===== config.mk =====
export PLATFORM = asap7
export DESIGN_NAME = ad_sampler
export DESIGN_NICKNAME = d
export VERILOG_FILES = /design/src/rtl/ad_pkg.sv /design/src/rtl/ad_avg4.sv /design/src/rtl/ad_sampler.sv
export SDC_FILE = /design/constraint.sdc
export NUM_CORES = 1
export LEC_CHECK = 0
export BUFFER_PORTS_ARGS = -buffer_cell BUFx2_ASAP7_75t_R
export CORE_MARGIN = 3
export CORE_UTILIZATION = 57
export CORNER = WC
export DETAILED_ROUTE_END_ITERATION = 16
export PLACE_DENSITY = 0.9
export SYNTH_ARGS = -nofsm -noshare
export SYNTH_HDL_FRONTEND = slang
export SYNTH_SLANG_ARGS = --single-unit

===== constraint.sdc =====
# times in ps, capacitances in fF
create_clock -name clk -period 560 [get_ports clk]
set_input_delay 84 -clock clk [delete_from_list [all_inputs] [get_ports clk]]
set_output_delay 84 -clock clk [all_outputs]
set_load 1 [all_outputs]

===== src/rtl/ad_pkg.sv =====
// Shared types and default constants for the serial ADC front end.
// Latency: n/a (declarations only).
// Backpressure: n/a.
package ad_pkg;

    localparam int START_PHASE = 16;    // frame phase that launches a conversion
    localparam int CLK_DIV     = 20;    // clk cycles per adclk half-period
    localparam int NBITS       = 16;    // adclk cycles per conversion
    localparam int DATA_BITS   = 12;    // trailing bits kept as the result
    localparam int FRAME_LEN   = 8000;  // clk cycles per 200 us frame
    localparam int VOLT_W      = 16;    // width of the published result word

    typedef enum logic [2:0] {
        ST_IDLE,
        ST_SETUP,
        ST_SHIFT_LO,
        ST_SHIFT_HI,
        ST_DONE
    } ad_state_e;

endpackage


===== src/rtl/ad_avg4.sv =====
// Moving average of the last four conversion results, truncating divide by 4.
// Latency: avg_dat updates on the clk edge that samples in_vld high.
// Backpressure: none; in_vld is a single-cycle strobe accepted unconditionally.
module ad_avg4 #(
    parameter int DATA_BITS = 12
) (
    input  logic                 clk,
    input  logic                 rst_n,
    input  logic                 in_vld,
    input  logic [DATA_BITS-1:0] in_dat,
    output logic [DATA_BITS-1:0] avg_dat
);

    localparam int SW = DATA_BITS + 2;

    // hist_q[0] is the newest sample, hist_q[3] the oldest; sum_q tracks their total
    logic [DATA_BITS-1:0] hist_q [4];
    logic [DATA_BITS-1:0] hist_d [4];
    logic [SW-1:0]        sum_q;
    logic [SW-1:0]        sum_d;
    logic [DATA_BITS-1:0] avg_q;
    logic [DATA_BITS-1:0] avg_d;

    // Running sum: add the incoming sample, drop the one falling out of the window
    always_comb begin
        hist_d = hist_q;
        sum_d  = sum_q;
        avg_d  = avg_q;
        if (in_vld) begin
            hist_d[0] = in_dat;
            hist_d[1] = hist_q[0];
            hist_d[2] = hist_q[1];
            hist_d[3] = hist_q[2];
            sum_d     = sum_q + {2'b00, in_dat} - {2'b00, hist_q[3]};
            avg_d     = DATA_BITS'(sum_d >> 2);
        end
    end

    // History, sum and output registers; reset clears history so early outputs average against zero
    always_ff @(posedge clk) begin
        if (!rst_n) begin
            for (int i = 0; i < 4; i++) hist_q[i] <= '0;
            sum_q <= '0;
            avg_q <= '0;
        end else begin
            hist_q <= hist_d;
            sum_q  <= sum_d;
            avg_q  <= avg_d;
        end
    end

    assign avg_dat = avg_q;

endmodule


===== src/rtl/ad_sampler.sv =====
// Once-per-frame SPI-style read of a 12-bit serial ADC, published as the 16-bit volt word.
// Latency: cs_n falls 1 cycle after the phase match is sampled; volt updates CLK_DIV*(2*NBITS+1) later (+1 with AD_AVG_EN).
// Backpressure: none; a phase match outside IDLE is ignored. Define AD_AVG_EN to publish a 4-sample average.
module ad_sampler
    import ad_pkg::*;
#(
    parameter int START_PHASE = ad_pkg::START_PHASE,
    parameter int CLK_DIV     = ad_pkg::CLK_DIV,
    parameter int NBITS       = ad_pkg::NBITS,
    parameter int DATA_BITS   = ad_pkg::DATA_BITS
) (
    input  logic        clk,
    input  logic        rst_n,
    input  logic [15:0] tri_200us,
    input  logic        ad_in,
    output logic        adclk,
    output logic        cs_n,
    output logic [15:0] volt
);

    localparam int             CW        = (CLK_DIV > 1) ? $clog2(CLK_DIV) : 1;
    localparam int             BW        = $clog2(NBITS + 1);
    localparam logic [CW-1:0]  DIV_LAST  = CW'(CLK_DIV - 1);
    localparam logic [BW-1:0]  BIT_LAST  = BW'(NBITS);
    localparam logic [15:0]    START_VAL = 16'(START_PHASE);

    ad_state_e            state_q, state_d;
    logic [CW-1:0]        cnt_q, cnt_d;
    logic [BW-1:0]        bit_q, bit_d;
    logic [DATA_BITS-1:0] sreg_q, sreg_d;
    logic                 cs_n_q, cs_n_d;
    logic                 adclk_q, adclk_d;
    logic                 match_q, match_d;
    logic                 cnt_last;

    assign cnt_last = (cnt_q == DIV_LAST);

    // Conversion sequencer: next state, half-period timing, bit capture and pin levels
    always_comb begin
        state_d = state_q;
        cnt_d   = cnt_q;
        bit_d   = bit_q;
        sreg_d  = sreg_q;
        cs_n_d  = cs_n_q;
        adclk_d = adclk_q;
        match_d = (tri_200us == START_VAL);
        case (state_q)
            ST_IDLE: begin
                cs_n_d  = 1'b1;
                adclk_d = 1'b1;
                if (match_q) begin
                    state_d = ST_SETUP;
                    cs_n_d  = 1'b0;
                    cnt_d   = '0;
                    bit_d   = '0;
                end
            end
            ST_SETUP: begin
                if (cnt_last) begin
                    state_d = ST_SHIFT_LO;
                    adclk_d = 1'b0;
                    cnt_d   = '0;
                end else begin
                    cnt_d = cnt_q + 1'b1;
                end
            end
            ST_SHIFT_LO: begin
                if (cnt_last) begin
                    // ADC drove the bit on our falling edge; take it as adclk rises
                    state_d = ST_SHIFT_HI;
                    adclk_d = 1'b1;
                    cnt_d   = '0;
                    sreg_d  = {sreg_q[DATA_BITS-2:0], ad_in};
                    bit_d   = bit_q + 1'b1;
                end else begin
                    cnt_d = cnt_q + 1'b1;
                end
            end
            ST_SHIFT_HI: begin
                if (cnt_last) begin
                    cnt_d = '0;
                    if (bit_q == BIT_LAST) begin
                        state_d = ST_DONE;
                        cs_n_d  = 1'b1;
                    end else begin
                        state_d = ST_SHIFT_LO;
                        adclk_d = 1'b0;
                    end
                end else begin
                    cnt_d = cnt_q + 1'b1;
                end
            end
            ST_DONE: begin
                state_d = ST_IDLE;
            end
            default: begin
                state_d = ST_IDLE;
                cs_n_d  = 1'b1;
                adclk_d = 1'b1;
            end
        endcase
    end

    // Sequencer registers; reset aborts any conversion and parks the pins high
    always_ff @(posedge clk) begin
        if (!rst_n) begin
            state_q <= ST_IDLE;
            cnt_q   <= '0;
            bit_q   <= '0;
            sreg_q  <= '0;
            cs_n_q  <= 1'b1;
            adclk_q <= 1'b1;
            match_q <= 1'b0;
        end else begin
            state_q <= state_d;
            cnt_q   <= cnt_d;
            bit_q   <= bit_d;
            sreg_q  <= sreg_d;
            cs_n_q  <= cs_n_d;
            adclk_q <= adclk_d;
            match_q <= match_d;
        end
    end

    assign cs_n  = cs_n_q;
    assign adclk = adclk_q;

`ifdef AD_AVG_EN
    logic [DATA_BITS-1:0] avg_dat;

    // Result is stable in sreg_q during DONE; the averager registers it one cycle after cs_n rises
    ad_avg4 #(
        .DATA_BITS (DATA_BITS)
    ) u_avg (
        .clk     (clk),
        .rst_n   (rst_n),
        .in_vld  (state_q == ST_DONE),
        .in_dat  (sreg_q),
        .avg_dat (avg_dat)
    );

    assign volt = 16'(avg_dat);
`else
    logic [15:0] volt_q, volt_d;
    logic        done_enter;

    assign done_enter = (state_q == ST_SHIFT_HI) && cnt_last && (bit_q == BIT_LAST);

    // Raw result is published on the same edge that raises cs_n
    always_comb begin
        volt_d = volt_q;
        if (done_enter) begin
            volt_d = 16'(sreg_q);
        end
    end

    // Result register
    always_ff @(posedge clk) begin
        if (!rst_n) begin
            volt_q <= '0;
        end else begin
            volt_q <= volt_d;
        end
    end

    assign volt = volt_q;
`endif

endmodule


Yosys cells after proc, flatten, opt, wreduce, memory -nomap -nowiden
Cells that the tools add are included.
{"block": "op_classes", "n_addsub": 2, "n_eq_ne": 13, "mux": 20, "bitwise": 2, "reduce_logical": 13}
{"cell": "case mux 5 bit (2 select lines)", "n": 2}
{"cell": "equality test 16 x 5 -> 1 bit (second input constant)", "n": 1}
{"cell": "two-way mux 3 bit", "n": 5}
{"cell": "two-way mux 5 bit", "n": 3}
{"cell": "inequality test 2 bit (second input constant)", "n": 6}
{"cell": "case mux 3 bit (4 select lines)", "n": 1}
{"cell": "adder 5 x 1 -> 5 bit (second input constant)", "n": 2}
{"cell": "equality test 5 bit (second input constant)", "n": 2}
{"cell": "two-way mux 1 bit", "n": 7}
{"cell": "equality test 3 x 2 -> 1 bit (second input constant)", "n": 2}
{"cell": "AND reduction 3 bit", "n": 2}
{"cell": "OR reduction 3 bit", "n": 2}
{"cell": "AND reduction 5 bit", "n": 1}
{"cell": "case mux 1 bit (4 select lines)", "n": 1}
{"cell": "AND reduction 2 bit", "n": 2}
{"cell": "AND reduction 4 bit", "n": 1}
{"cell": "nonzero test 2 bit", "n": 2}
{"cell": "equality test 3 x 1 -> 1 bit (second input constant)", "n": 1}
{"cell": "equality test 3 bit (second input constant)", "n": 1}
{"cell": "zero test 3 bit", "n": 1}
{"cell": "case mux 1 bit (3 select lines)", "n": 1}
{"cell": "logical AND 1 bit", "n": 2}
{"cell": "NOT 1 bit", "n": 2}
{"block": "totals", "register_bits": 40, "in_bits": 19, "output_inout_bits": 18}

Longest topological paths before layout
Gate-level depths: netlist (run 1).
{"block": "depth", "word_depth": 4, "ltp_mapped": 8}

Worst setup path after synthesis (run 1)
Ideal clock, no wire load.
{"block": "synth_path", "kind": "register -> register", "from": "reg cnt_q[1]", "to": "reg volt_q[3], in the netlist volt[3]", "setup_ps": 26.8, "arrival_time_ps": 424.2, "required_ps": 533.2, "slack_ps": 109.0, "stages_incl_launch_ff": 9, "synth_period_minus_slack_ps": 451.0, "path_cell_list": "DFFHQNx1 > OR2x2 > OR4x2 > OR4x1 > BUFx6f > BUFx12f > NAND2x1 > OA211x2 > BUFx6f"}
{"block": "synth_via", "elab_chain_cells": 3}
{"item": "start: declaration", "line": "ad_sampler.sv:28", "rtl": "logic [CW-1:0] cnt_q, cnt_d;"}
{"item": "start signal: assignment", "line": "ad_sampler.sv:116", "rtl": "cnt_q <= cnt_d;"}
{"item": "equality test 5 bit", "line": "ad_sampler.sv:36", "rtl": "assign cnt_last = (cnt_q == DIV_LAST);"}
{"item": "logical AND 1 bit (2 in a row)", "line": "ad_sampler.sv:147", "rtl": "assign done_enter = (state_q == ST_SHIFT_HI) && cnt_last && (bit_q == BIT_LAST);"}
{"item": "end signal: assignment", "line": "ad_sampler.sv:162", "rtl": "volt_q <= volt_d;"}
{"item": "end: declaration", "line": "ad_sampler.sv:144", "rtl": "logic [15:0] volt_q, volt_d;"}
No other way between the ends.
A chain may end at the register's enable or synchronous reset.

Worst setup path in the final report (run 1)
{"block": "layout_path", "from": "reg cnt_q[1]", "to": "reg volt_q[6], in the netlist volt[6]"}
Same word-level chain as after synthesis.

==> results of run 1 <==
## tightest hold or removal path, delay by kind of cell
kind	cells	cell delay [ps]
buf+inv	1	19
simple gates	2	31
## per-stage QoR
step | std cells | util, %
2_1_floorplan | 246 | -
3_3_place_gp | 295 | 59.24
3_5_place_dp | 295 | 59.24
4_1_cts | 303 | 60.65
5_1_grt | 303 | 60.65
6_report | 303 | 60.65
## layer usage
layer  up-vias  GRT usage [%]
M7           -              0
M6           0              0
M5           0          1.131
M4          16          3.475
M3         108          6.111
M2         957          6.334
M1         796              -
## flip-flops by register name (all words and copies together) (netlist names)
name     flops
sreg_q      12
volt        12
bit_q        5
cnt_q        5
state_q      3
adclk        1
cs_n         1
match_q      1
## final timing paths
path         cells after the start  slack, ps       end          from
max                              6         83   volt[6]      cnt_q[1]
min                              3         26   match_q  tri_200us[7]
max reg2reg                      6         83   volt[6]      cnt_q[1]
min reg2reg                      2        101  bit_q[4]      bit_q[4]
## layout make-up
type	count	area (µm²)	share of cell area, %
clock inverters	1	0.07290	0.2366
well taps	52	1.516	4.922
multi-input cells	124	12.41	40.27
tie cells	4	0.1750	0.5679
clock buffers	7	0.6415	2.082
inverters	39	1.706	5.537
flip-flops and latches	40	11.66	37.86
repair buffers	36	2.624	8.519
## power groups by stage
stage | clock network, mW | logic [mW] | registers [mW]
after floorplan | 0 | 0.00222 | 0.0690
after global placement | 0 | 0.00343 | 0.0690
after detailed placement | 0 | 0.00347 | 0.0690
after CTS | 0.0364 | 0.00347 | 0.0661
after global routing | 0.0389 | 0.00373 | 0.0662
final | 0.0360 | 0.00349 | 0.0661
## cells by family after synthesis
logic type	Yosys count
other	1
AOI/OAI and AO/OA	56
buffers and inverters	78
and+or+nand+nor	66
xor gates and xnor gates	2
DFF	40
## synth_stat cells (2+ instances only)
library cell	number	area [µm²]
OR5x1_ASAP7_75t_R	2	0.2333
OR4x2_ASAP7_75t_R	2	0.2333
AND2x2_ASAP7_75t_R	7	0.6124
BUFx2_ASAP7_75t_R	22	1.604
AND4x1_ASAP7_75t_R	6	0.6124
AND3x1_ASAP7_75t_R	11	0.9623
BUFx12f_ASAP7_75t_R	2	0.5249
OR4x1_ASAP7_75t_R	5	0.5103
NOR2x1_ASAP7_75t_R	4	0.3499
DFFHQNx1_ASAP7_75t_R	40	11.66
NAND2x1_ASAP7_75t_R	17	1.487
OA21x2_ASAP7_75t_R	5	0.5103
OAI21x1_ASAP7_75t_R	7	0.8165
BUFx6f_ASAP7_75t_R	13	1.895
XNOR2x2_ASAP7_75t_R	2	0.3208
OA211x2_ASAP7_75t_R	25	2.916
AO21x1_ASAP7_75t_R	17	1.487
OR3x1_ASAP7_75t_R	9	0.7873
INVx1_ASAP7_75t_R	39	1.706
OR2x2_ASAP7_75t_R	2	0.1750
==> qor.txt, run 1 <==
OUTCOME
---------------------------------------------------------------------------------
Result of the run .................................................. finished clean

SETUP PATH
---------------------------------------------------------------------------------
Worst path required time ...........................................       619 ps
Critical Path End Type .............................................         flop
Slowest stage cell, crit path ...................................... DFFHQNx1_ASAP7_75t_R
Category of the critical setup timing path .........................      reg2reg
Cells traversed along the worst timing path ........................ OR2x2, OR4x2, OR4x1, BUFx2, NAND2x1, OA211x2
Critical Path Source Type ..........................................         flop
Top cell family by delay on the critical path ...................... simple AND/OR/NAND/NOR gates
Max Fanout on Critical Path ........................................           24
Worst endpoint data arrival time ...................................       536 ps
Max incr delay on CP ...............................................       102 ps
Buf/Inv on CP ......................................................            1

FLOW RUN
---------------------------------------------------------------------------------
Number of maximum-capacitance constraint violations ................            0

CLOCK NETWORK
---------------------------------------------------------------------------------
Clock latency of the later-clocked register in the worst-skew pair .        80 ps
CTS Buf Count ......................................................            5
Setup repair bufs after CTS ........................................            0
TritonCTS sink count ...............................................           40
Number of cells upsized or downsized after cts .....................            0
Number of buffers inserted by hold repair at cts ...................            0
H-tree Lvls ........................................................            2
CTS root buffer .................................................... BUFx2_ASAP7_75t_R
Worst-path clk slew ................................................        53 ps
Longest Clk Path Bufs ..............................................            2
CTS tree ...........................................................         done

CELLS AND AREA
---------------------------------------------------------------------------------
Cell area after layout .............................................    30.81 µm²
Count of antenna diodes in the layout ..............................            0
Final-layout fill cell count .......................................          276
Layout overhead on the synthesized area ............................       2.524%
Most frequent cells in the layout .................................. BUFx2_ASAP7_75t_R, DFFHQNx1_ASAP7_75t_R, INVx1_ASAP7_75t_R
Fraction of layout instances using a drive strength above 1 ........       35.46%
Number of nets in the layout .......................................          269
Most common cell after layout, fill and taps aside ................. BUFx2_ASAP7_75t_R

TIMING
---------------------------------------------------------------------------------
Clock period minus worst slack .....................................     477.3 ps
Number of max-slew violations in the final report ..................            0
Final period utilization ...........................................       85.23%
Worst-Margin Slew ..................................................     155.6 ps
Slew margin rel. ...................................................       51.39%
Final hold slack ...................................................     25.96 ps
Sum Neg Setup Slack ................................................         0 ps
Crit path setup slack, layout ......................................     82.70 ps
Max Clk Rate .......................................................    2.095 GHz
Clock Skew .........................................................     8.074 ps
Endpoints failing setup ............................................            0
RSZ-0062 raised after global routing ...............................        false
Hold violation count in the final report ...........................            0

POWER AND IR DROP
---------------------------------------------------------------------------------
Sequential power share .............................................        62.6%
Largest vdd supply drop ............................................    0.8044 mV
Part of the power in combinational logic ...........................         3.3%
Power Dens Cells ...................................................  3427 nW/µm²
Switching component of the power ...................................   0.02260 mW
P_int ..............................................................   0.08258 mW
Sum of internal, switching and leakage power .......................    0.1056 mW
Net switching fraction of the power ................................       21.40%
Share of total power in the clock network ..........................        34.1%
Leakage power ......................................................     413.9 nW

GLOBAL ROUTING
---------------------------------------------------------------------------------
First-pass GRT wire length .........................................       795 µm
Congestion Overflow GR .............................................            0
Pin count of the biggest net entering global routing ...............           33
Via count of the first global-routing pass .........................        1,766
Total GRT Usage ....................................................       3.444%

DETAILED ROUTING
---------------------------------------------------------------------------------
Detailed Route WL ..................................................       501 µm
M2 Wirelength ......................................................       179 µm
Via count ..........................................................        1,877
Starting DRT DRC Count .............................................           62
Routed via count divided by cell count .............................        6.195
WL M3 ..............................................................       215 µm
M4 wire length .....................................................        88 µm
Number of nets with antenna violations after detailed routing ......            0
Count of unresolved DRC violations after routing ...................            0
DR top layer .......................................................           M5
1st-pass router iterations .........................................            4
Mean routed wirelength per cell ....................................     1.653 µm

PLACED DESIGN
---------------------------------------------------------------------------------
HPWL after detailed placement ......................................     397.3 µm
Placed inst area ...................................................    30.09 µm²
PortBufs ...........................................................           32
Last weighted congestion value of the routability-driven placer ....       0.4934
Setup Slack @ Placement ............................................     93.74 ps

SYNTH
---------------------------------------------------------------------------------
Post-synthesis xor/xnor area fraction ..............................       1.067%
Adder-Cell Fraction of Synth Area ..................................           0%
Dominant combinational cell family by area after synthesis ......... simple AND/OR/NAND/NOR gates
Number of instances in the synthesized netlist .....................          243
Cell Area, Synth ...................................................    30.05 µm²
Yosys synthesis warning count ......................................            1
Synthesized flop and latch total ...................................           40
Dominant register cell in the synthesized netlist .................. DFFHQNx1_ASAP7_75t_R
Fraction of registers with async set/reset .........................           0%
Number of different library cells in the post-synthesis netlist ....           26
Area share of and/or/nand/nor cells after synthesis ................       20.23%
Average cell area after synthesis ..................................   0.1237 µm²
Synthesized-area fraction occupied by ao, oa, aoi and oai cells ....       19.99%
Fraction of the yosys area taken by sequential cells ...............       38.82%

FLOORPLANNING
---------------------------------------------------------------------------------
Starting density of the core .......................................       59.16%
FP Rows ............................................................           26
Overall die area ...................................................    175.8 µm²
Total I/O pin count ................................................           37
Die H ..............................................................     13.26 µm
Width of the die ...................................................     13.26 µm
Core Area ..........................................................    50.80 µm²

MIN PATH
---------------------------------------------------------------------------------
Class of the worst hold path .......................................       in2reg

Note: power is estimated with default switching activity, not from simulation.
==> run 2, diff against run 1 <==
--- a/config.mk
+++ b/config.mk
@@ -6,4 +6,5 @@
 export NUM_CORES = 1
 export LEC_CHECK = 0
+export ABC_AREA = 1
 export BUFFER_PORTS_ARGS = -buffer_cell BUFx2_ASAP7_75t_R
 export CORE_MARGIN = 3
==> constraint.sdc (replaced) <==
# times in ps, capacitances in fF
create_clock -name clk -period 560 [get_ports clk]
set_input_delay 84 -clock clk [delete_from_list [all_inputs] [get_ports clk]]
set_output_delay 84 -clock clk [all_outputs]
set_load 10 [all_outputs]
==> run 2 against run 1 <==
Routed wire length increased by 4.6%. Fmax increased by 6.6%. Combinational power increased by 100%. Global-route usage increased by 0.14 points. Hold slack improved by 1.1 ps. Final area increased by 16%. Die area increased by 3.3%. Non-clock buffer count unchanged. Sequential power about the same. Core utilization increased by 7.9 points. Via count increased by 4.4%.
==> qor.txt, run 2 <==
CLOCK NETWORK
---------------------------------------------------------------------------------
Number of buffers inserted by hold repair at cts ...................            0   unchanged
CTS tree ...........................................................         done   unchanged
Worst-path clk slew ................................................        58 ps   was 53 ps
TritonCTS sink count ...............................................           40   unchanged
Number of cells upsized or downsized after cts .....................            0   unchanged
Clock latency of the later-clocked register in the worst-skew pair .        81 ps   was 80 ps
CTS root buffer .................................................... BUFx2_ASAP7_75t_R   unchanged
CTS Buf Count ......................................................            5   unchanged
H-tree Lvls ........................................................            2   unchanged
Setup repair bufs after CTS ........................................            0   unchanged
Longest Clk Path Bufs ..............................................            2   unchanged

SYNTH
---------------------------------------------------------------------------------
Dominant register cell in the synthesized netlist .................. DFFHQNx1_ASAP7_75t_R   unchanged
Average cell area after synthesis ..................................   0.1275 µm²   was 0.1237 µm²
Leading cell types by total area after synthesis ................... DFFHQNx1_ASAP7_75t_R, AOI21x1_ASAP7_75t_R, OAI21x1_ASAP7_75t_R   was DFFHQNx1_ASAP7_75t_R, OA211x2_ASAP7_75t_R, BUFx6f_ASAP7_75t_R
Most frequent cells after synthesis ................................ INVx1_ASAP7_75t_R, DFFHQNx1_ASAP7_75t_R, AOI21x1_ASAP7_75t_R   was DFFHQNx1_ASAP7_75t_R, INVx1_ASAP7_75t_R, OA211x2_ASAP7_75t_R
Number of different library cells in the post-synthesis netlist ....           31   was 26
Dominant combinational cell family by area after synthesis ......... compound AO/OA/AOI/OAI gates   was simple AND/OR/NAND/NOR gates
Fraction of the yosys area taken by sequential cells ...............       36.58%   was 38.82%
Yosys synthesis warning count ......................................            1   unchanged
Most area-hungry cell type in the Yosys netlist .................... DFFHQNx1_ASAP7_75t_R   unchanged
Most used standard cell by instance count after synthesis .......... INVx1_ASAP7_75t_R   was DFFHQNx1_ASAP7_75t_R
Post-synthesis xor/xnor area fraction ..............................      0.5030%   was 1.067%
Fraction of registers with async set/reset .........................           0%   unchanged
Synthesized flop and latch total ...................................           40   unchanged
Cell Area, Synth ...................................................    31.89 µm²   was 30.05 µm²
Synthesized-area fraction occupied by ao, oa, aoi and oai cells ....       26.75%   was 19.99%
Adder-Cell Fraction of Synth Area ..................................           0%   unchanged
Number of instances in the synthesized netlist .....................          250   was 243
Area share of and/or/nand/nor cells after synthesis ................       24.19%   was 20.23%
Share of the synthesized area in the top cell type .................       36.58%   was 38.82%

PLACED DESIGN
---------------------------------------------------------------------------------
Placed inst area ...................................................    34.48 µm²   was 30.09 µm²
Cells after DPL ....................................................          323   was 295
HPWL after detailed placement ......................................       436 µm   was 397.3 µm
Last weighted congestion value of the routability-driven placer ....       0.5076   was 0.4934
PortBufs ...........................................................           32   unchanged

SETUP PATH
---------------------------------------------------------------------------------
Top cell family by delay on the critical path ...................... simple AND/OR/NAND/NOR gates   unchanged
Max incr delay on CP ...............................................       119 ps   was 102 ps
Max Fanout on Critical Path ........................................           13   was 24
Buf/Inv on CP ......................................................            1   unchanged
Worst path required time ...........................................       616 ps   was 619 ps
Worst endpoint data arrival time ...................................       504 ps   was 536 ps
Critical Path End Type .............................................         flop   unchanged
Critical Path Source Type ..........................................         flop   unchanged
Cells traversed along the worst timing path ........................ NOR2x2, NAND3x2, NOR2x1, INVx1, OAI21x1, AOI21x1   was OR2x2, OR4x2, OR4x1, BUFx2, NAND2x1, OA211x2
Slowest stage cell, crit path ...................................... DFFHQNx1_ASAP7_75t_R   unchanged
Category of the critical setup timing path .........................      reg2reg   unchanged

FLOORPLANNING
---------------------------------------------------------------------------------
Overall die area ...................................................    181.7 µm²   was 175.8 µm²
Core Area ..........................................................    52.31 µm²   was 50.80 µm²
Width of the die ...................................................     13.48 µm   was 13.26 µm
Die H ..............................................................     13.48 µm   was 13.26 µm
FP Rows ............................................................           26   unchanged
Total I/O pin count ................................................           37   unchanged
Starting density of the core .......................................       60.95%   was 59.16%

TIMING
---------------------------------------------------------------------------------
Hold violation count in the final report ...........................            0   unchanged
Final period utilization ...........................................       79.97%   was 85.23%
Number of max-slew violations in the final report ..................            0   unchanged
Clock Skew .........................................................     8.389 ps   was 8.074 ps
Max Clk Rate .......................................................    2.233 GHz   was 2.095 GHz
Endpoints failing setup ............................................            0   unchanged
Sum Neg Setup Slack ................................................         0 ps   unchanged
Worst-Margin Slew ..................................................     231.3 ps   was 155.6 ps
RSZ-0062 raised after global routing ...............................        false   unchanged
Slew margin rel. ...................................................       27.73%   was 51.39%
Final hold slack ...................................................     27.09 ps   was 25.96 ps
Clock period minus worst slack .....................................     447.8 ps   was 477.3 ps

CELLS AND AREA
---------------------------------------------------------------------------------
Layout overhead on the synthesized area ............................       12.39%   was 2.524%
Cell area after layout .............................................    35.84 µm²   was 30.81 µm²
Number of nets in the layout .......................................          297   was 269
Fraction of layout instances using a drive strength above 1 ........       23.30%   was 35.46%
Most frequent cells in the layout .................................. INVx1_ASAP7_75t_R, BUFx2_ASAP7_75t_R, DFFHQNx1_ASAP7_75t_R   was BUFx2_ASAP7_75t_R, DFFHQNx1_ASAP7_75t_R, INVx1_ASAP7_75t_R
Count of antenna diodes in the layout ..............................            0   unchanged
Cell Count, Final, Fillers Out .....................................          331   was 303

OUTCOME
---------------------------------------------------------------------------------
Result of the run .................................................. finished clean   unchanged

MIN PATH
---------------------------------------------------------------------------------
Class of the worst hold path .......................................       in2reg   unchanged

DETAILED ROUTING
---------------------------------------------------------------------------------
M4 wire length .....................................................       100 µm   was 88 µm
Count of unresolved DRC violations after routing ...................            0   unchanged
Via count ..........................................................        1,960   was 1,877
Starting DRT DRC Count .............................................           39   was 62
Number of nets with antenna violations after detailed routing ......            0   unchanged
WL M3 ..............................................................       209 µm   was 215 µm
1st-pass router iterations .........................................            2   was 4
Routed via count divided by cell count .............................        5.921   was 6.195
Detailed Route WL ..................................................       524 µm   was 501 µm
Mean routed wirelength per cell ....................................     1.583 µm   was 1.653 µm
M2 Wirelength ......................................................       206 µm   was 179 µm

GLOBAL ROUTING
---------------------------------------------------------------------------------
Via count of the first global-routing pass .........................        1,802   was 1,766
Pin count of the biggest net entering global routing ...............           21   was 33
Most Used Layer, Global Route ......................................           M2   unchanged
Congestion Overflow GR .............................................            0   unchanged
Total GRT Usage ....................................................       3.589%   was 3.444%
M4 Usage GRT .......................................................       3.539%   was 3.475%
First-pass GRT wire length .........................................       862 µm   was 795 µm
Global-route M2 utilization ........................................       7.727%   was 6.334%
GR M3 Demand/Resource ..............................................       5.838%   was 6.111%

POWER AND IR DROP
---------------------------------------------------------------------------------
Largest vdd supply drop ............................................     1.803 mV   was 0.8044 mV
Power Dens Cells ...................................................  3718 nW/µm²   was 3427 nW/µm²
Sum of internal, switching and leakage power .......................    0.1333 mW   was 0.1056 mW
Leakage power ......................................................     432.3 nW   was 413.9 nW

FLOW RUN
---------------------------------------------------------------------------------
Number of maximum-capacitance constraint violations ................            0   unchanged

==> run 2: final cells by class <==
| cell class | instances | area (µm²) |
|---|---|---|
| tap | 52 | 1.516 |
| timing repair buffer | 36 | 2.624 |
| tie | 4 | 0.1750 |
| multi-input combinational | 145 | 16.40 |
| sequential | 40 | 11.66 |
| inverter | 46 | 2.100 |
| fill | 259 | 16.48 |
| clock buffer | 8 | 1.356 |
==> run 2: logic make-up after synthesis <==
kind of cell              after synthesis
xor gates and xnor gates                1
DFF                                    40
and+or+nand+nor                        69
buffers and inverters                  64
other                                   1
AOI/OAI and AO/OA                      75
==> run 2: metal layers <==
metal / part of all wire, % / up-vias
M1: - / 848
M2: 39 / 1019
M3: 40 / 82
M4: 19 / 11
M5: 1.3 / 0
M6: 0 / 0
M7: 0 / -
==> run 2: where the power goes <==
group | total, mW | switching (mW) | internal (mW) | leakage (nW)
sequential | 0.0662 | 0.0000110 | 0.0660 | 102
combinational | 0.00701 | 0.00416 | 0.00254 | 304
clock | 0.0601 | 0.0224 | 0.0377 | 26.4
==> run 2: worst min-delay path: stages <==
cell and delay, ps:
BUFx2_ASAP7_75t_R 24, OAI21x1_ASAP7_75t_R 17, AOI21x1_ASAP7_75t_R 12
==> run 2: through the flow <==
stage          util, %  worst slack, ps
2_1_floorplan        -            191.1
3_3_place_gp     65.91            131.6
3_5_place_dp     65.91            122.4
4_1_cts          68.51            112.3
5_1_grt          68.51            89.45
6_report         68.51            112.2
==> run 2: path summary, 6_finish.rpt <==
check             slack, ps          to  cells after the start       start
hold reg to reg          76  sreg_q[11]                      1  sreg_q[11]
setup / recovery        112   sreg_q[0]                      6    cnt_q[0]
hold / removal           27   sreg_q[0]                      3       ad_in
setup reg to reg        112   sreg_q[0]                      6    cnt_q[0]
==> run 3, diff against run 2 <==
- ABC_AREA: 1 -> 0
- CORE_UTILIZATION: 57 -> 51
- PLACE_DENSITY: 0.9 -> 0.86
- clock period: 560 -> 410 ps (I/O delays scaled with it)
==> run 3 against run 2 <==
Count of clock-buffer cells in the layout shrank 3. Worst setup slack lost 99 ps. Sequential power grew 36%. Fmax grew 13%. Register-to-register slack lost 99 ps. Final area shrank 11%. Global-route usage shrank 0.12 points. Routed wire length grew 1.5%. Largest cell class unchanged. Largest power group unchanged.
==> qor.txt, run 3 (synthesis gave the netlist of run 1 again) <==
GLOBAL ROUTING
---------------------------------------------------------------------------------
Total GRT Usage ....................................................       3.468%   was 3.589%
Via count of the first global-routing pass .........................        1,869   was 1,802
First-pass GRT wire length .........................................       843 µm   was 862 µm
Congestion Overflow GR .............................................            0   unchanged
Pin count of the biggest net entering global routing ...............           33   was 21

SETUP PATH
---------------------------------------------------------------------------------
Worst endpoint data arrival time ...................................       456 ps   was 504 ps
Launching instance or port of the critical path ....................     bit_q[1]   was cnt_q[0]
Reg-to-reg critical path startpoint ................................     bit_q[1]   was cnt_q[0]
Critical Path Source Type ..........................................         flop   unchanged
Critical Path End Type .............................................         flop   unchanged
Top cell family by delay on the critical path ...................... simple AND/OR/NAND/NOR gates   unchanged
Slowest stage cell, crit path ...................................... DFFHQNx1_ASAP7_75t_R   unchanged
Cells traversed along the worst timing path ........................ INVx1, OR5x1, OR4x1, BUFx6f, NAND2x1, OA211x2   was NOR2x2, NAND3x2, NOR2x1, INVx1, OAI21x1, AOI21x1
Max incr delay on CP ...............................................        94 ps   was 119 ps
Category of the critical setup timing path .........................      reg2reg   unchanged
Worst path required time ...........................................       469 ps   was 616 ps
Buf/Inv on CP ......................................................            2   was 1
Max Fanout on Critical Path ........................................           24   was 13

CELLS AND AREA
---------------------------------------------------------------------------------
Most frequent cells in the layout .................................. BUFx2_ASAP7_75t_R, DFFHQNx1_ASAP7_75t_R, INVx1_ASAP7_75t_R   was INVx1_ASAP7_75t_R, BUFx2_ASAP7_75t_R, DFFHQNx1_ASAP7_75t_R
Most common cell after layout, fill and taps aside ................. BUFx2_ASAP7_75t_R
Fraction of layout instances using a drive strength above 1 ........       39.10%   was 23.30%
Final-layout fill cell count .......................................          301   was 259
Cell area after layout .............................................    31.92 µm²   was 35.84 µm²
Count of antenna diodes in the layout ..............................            0   unchanged
Number of nets in the layout .......................................          285   was 297
Layout overhead on the synthesized area ............................       6.212%   was 12.39%

DETAILED ROUTING
---------------------------------------------------------------------------------
Number of nets with antenna violations after detailed routing ......            0   unchanged
Starting DRT DRC Count .............................................           43   was 39
Via count ..........................................................        1,978   was 1,960
Routed via count divided by cell count .............................        6.181   was 5.921
1st-pass router iterations .........................................            2   unchanged
Mean routed wirelength per cell ....................................     1.663 µm   was 1.583 µm
Count of unresolved DRC violations after routing ...................            0   unchanged
Detailed Route WL ..................................................       532 µm   was 524 µm

CLOCK NETWORK
---------------------------------------------------------------------------------
TritonCTS sink count ...............................................           40   unchanged
CTS root buffer .................................................... BUFx2_ASAP7_75t_R   unchanged
Number of cells upsized or downsized after cts .....................            0   unchanged
Worst-path clk slew ................................................        60 ps   was 58 ps
Clock latency of the later-clocked register in the worst-skew pair .        81 ps   about the same
CTS tree ...........................................................         done   unchanged
H-tree Lvls ........................................................            2   unchanged
Setup repair bufs after CTS ........................................            0   unchanged
Longest Clk Path Bufs ..............................................            2   unchanged
CTS Buf Count ......................................................            5   unchanged

PLACED DESIGN
---------------------------------------------------------------------------------
PortBufs ...........................................................           32   unchanged
HPWL after detailed placement ......................................     416.2 µm   was 436 µm
Last weighted congestion value of the routability-driven placer ....       0.4908   was 0.5076
Placed inst area ...................................................    31.26 µm²   was 34.48 µm²

POWER AND IR DROP
---------------------------------------------------------------------------------
Largest vdd supply drop ............................................     1.253 mV   was 1.803 mV
Sum of internal, switching and leakage power .......................    0.1383 mW   was 0.1333 mW
Leakage power ......................................................     437.8 nW   was 432.3 nW
Power Dens Cells ...................................................  4333 nW/µm²   was 3718 nW/µm²

TIMING
---------------------------------------------------------------------------------
Endpoints failing setup ............................................            0   unchanged
Clock Skew .........................................................     8.959 ps   was 8.389 ps
Clock period minus worst slack .....................................     397.0 ps   was 447.8 ps
Slew margin rel. ...................................................       53.52%   was 27.73%
Max Clk Rate .......................................................    2.519 GHz   was 2.233 GHz
Final period utilization ...........................................       96.83%   was 79.97%
RSZ-0062 raised after global routing ...............................         true   was false
Worst-Margin Slew ..................................................     148.7 ps   was 231.3 ps
Hold violation count in the final report ...........................            0   unchanged
Number of max-slew violations in the final report ..................            0   unchanged

MIN PATH
---------------------------------------------------------------------------------
Hold wc startpoint ................................................. tri_200us[13]   was ad_in
Class of the worst hold path .......................................       in2reg   unchanged

FLOORPLANNING
---------------------------------------------------------------------------------
Overall die area ...................................................    187.0 µm²   was 181.7 µm²
Starting density of the core .......................................       54.14%   was 60.95%
Die H ..............................................................     13.68 µm   was 13.48 µm
Width of the die ...................................................     13.68 µm   was 13.48 µm
FP Rows ............................................................           27   was 26
Total I/O pin count ................................................           37   unchanged
Core Area ..........................................................    55.51 µm²   was 52.31 µm²

OUTCOME
---------------------------------------------------------------------------------
Result of the run .................................................. finished clean   unchanged

FLOW RUN
---------------------------------------------------------------------------------
Number of maximum-capacitance constraint violations ................            0   unchanged

run 3: cell types whose count changed in the layout (fill, tap and decap cells not counted), moves of 6 or more:
cell,before,now
NOR2x1_ASAP7_75t_R,15,4
AND4x1_ASAP7_75t_R,0,6
AND3x1_ASAP7_75t_R,5,11
OAI21x1_ASAP7_75t_R,22,7
OR3x1_ASAP7_75t_R,3,9
OA211x2_ASAP7_75t_R,1,25
NAND3x1_ASAP7_75t_R,15,0
AOI21x1_ASAP7_75t_R,36,1
BUFx2_ASAP7_75t_R,41,55
run 3: final cells by class:
type | count | area, µm² | area share [%]
clock buffer | 5 | 0.3645 | 1.142
clock inverter | 2 | 0.1458 | 0.4568
inverter | 39 | 1.706 | 5.345
multi-input combinational | 124 | 12.41 | 38.88
sequential | 40 | 11.66 | 36.55
tap | 54 | 1.575 | 4.934
tie | 4 | 0.1750 | 0.5482
timing repair buffer | 52 | 3.878 | 12.15
run 3: path summary, 6_finish.rpt:
kind	endpoint	slack, ps	cells after the start
worst max-delay path	volt[4]	13	6
worst max register to register	volt[4]	13	6
worst min-delay path	match_q	7	3
worst min register to register	bit_q[4]	103	2
run 3: report_power, final:
group | internal (mW) | total [mW] | switching [mW] | leakage [nW]
registers | 0.0902 | 0.0903 | 0.000000107 | 102
clock network | 0.0115 | 0.0414 | 0.0298 | 6.84
logic | 0.00237 | 0.00666 | 0.00396 | 329
run 3: per-stage QoR:
stage | setup WS [ps] | cells | util (%) | TNS (ps) | hold slack (ps)
floorplan | -31.08 | 246 | - | -283.5 | 75.01
global placement | 26.82 | 311 | 56.32 | 0 | 97.58
detailed placement | 22.33 | 311 | 56.32 | 0 | 97.76
CTS | 11.20 | 318 | 57.24 | 0 | 0.5297
global route | -0.7140 | 320 | 57.50 | -0.7140 | 2.509
finish | 12.99 | 320 | 57.50 | 0 | 6.770
run 3: per-layer routing:
layer / vias up / routed length (µm) / global-route usage, %
M7: - / 0 / 0
M6: 0 / 0 / 0
M5: 0 / 15 / 0.8321
M4: 20 / 99 / 3.576
M3: 111 / 230 / 6.262
M2: 1020 / 186 / 6.462
M1: 827 / - / -
run 3: worst min-delay path, stage by stage:
cell	delay (ps)
BUFx2_ASAP7_75t_R	19
OR4x1_ASAP7_75t_R	22
NOR2x1_ASAP7_75t_R	14
run 3: timing repair:
item,4_1_cts,5_1_grt
hold buffers,0,2
endpoints found under the hold margin,0,1
endpoints found under the setup margin,0,1
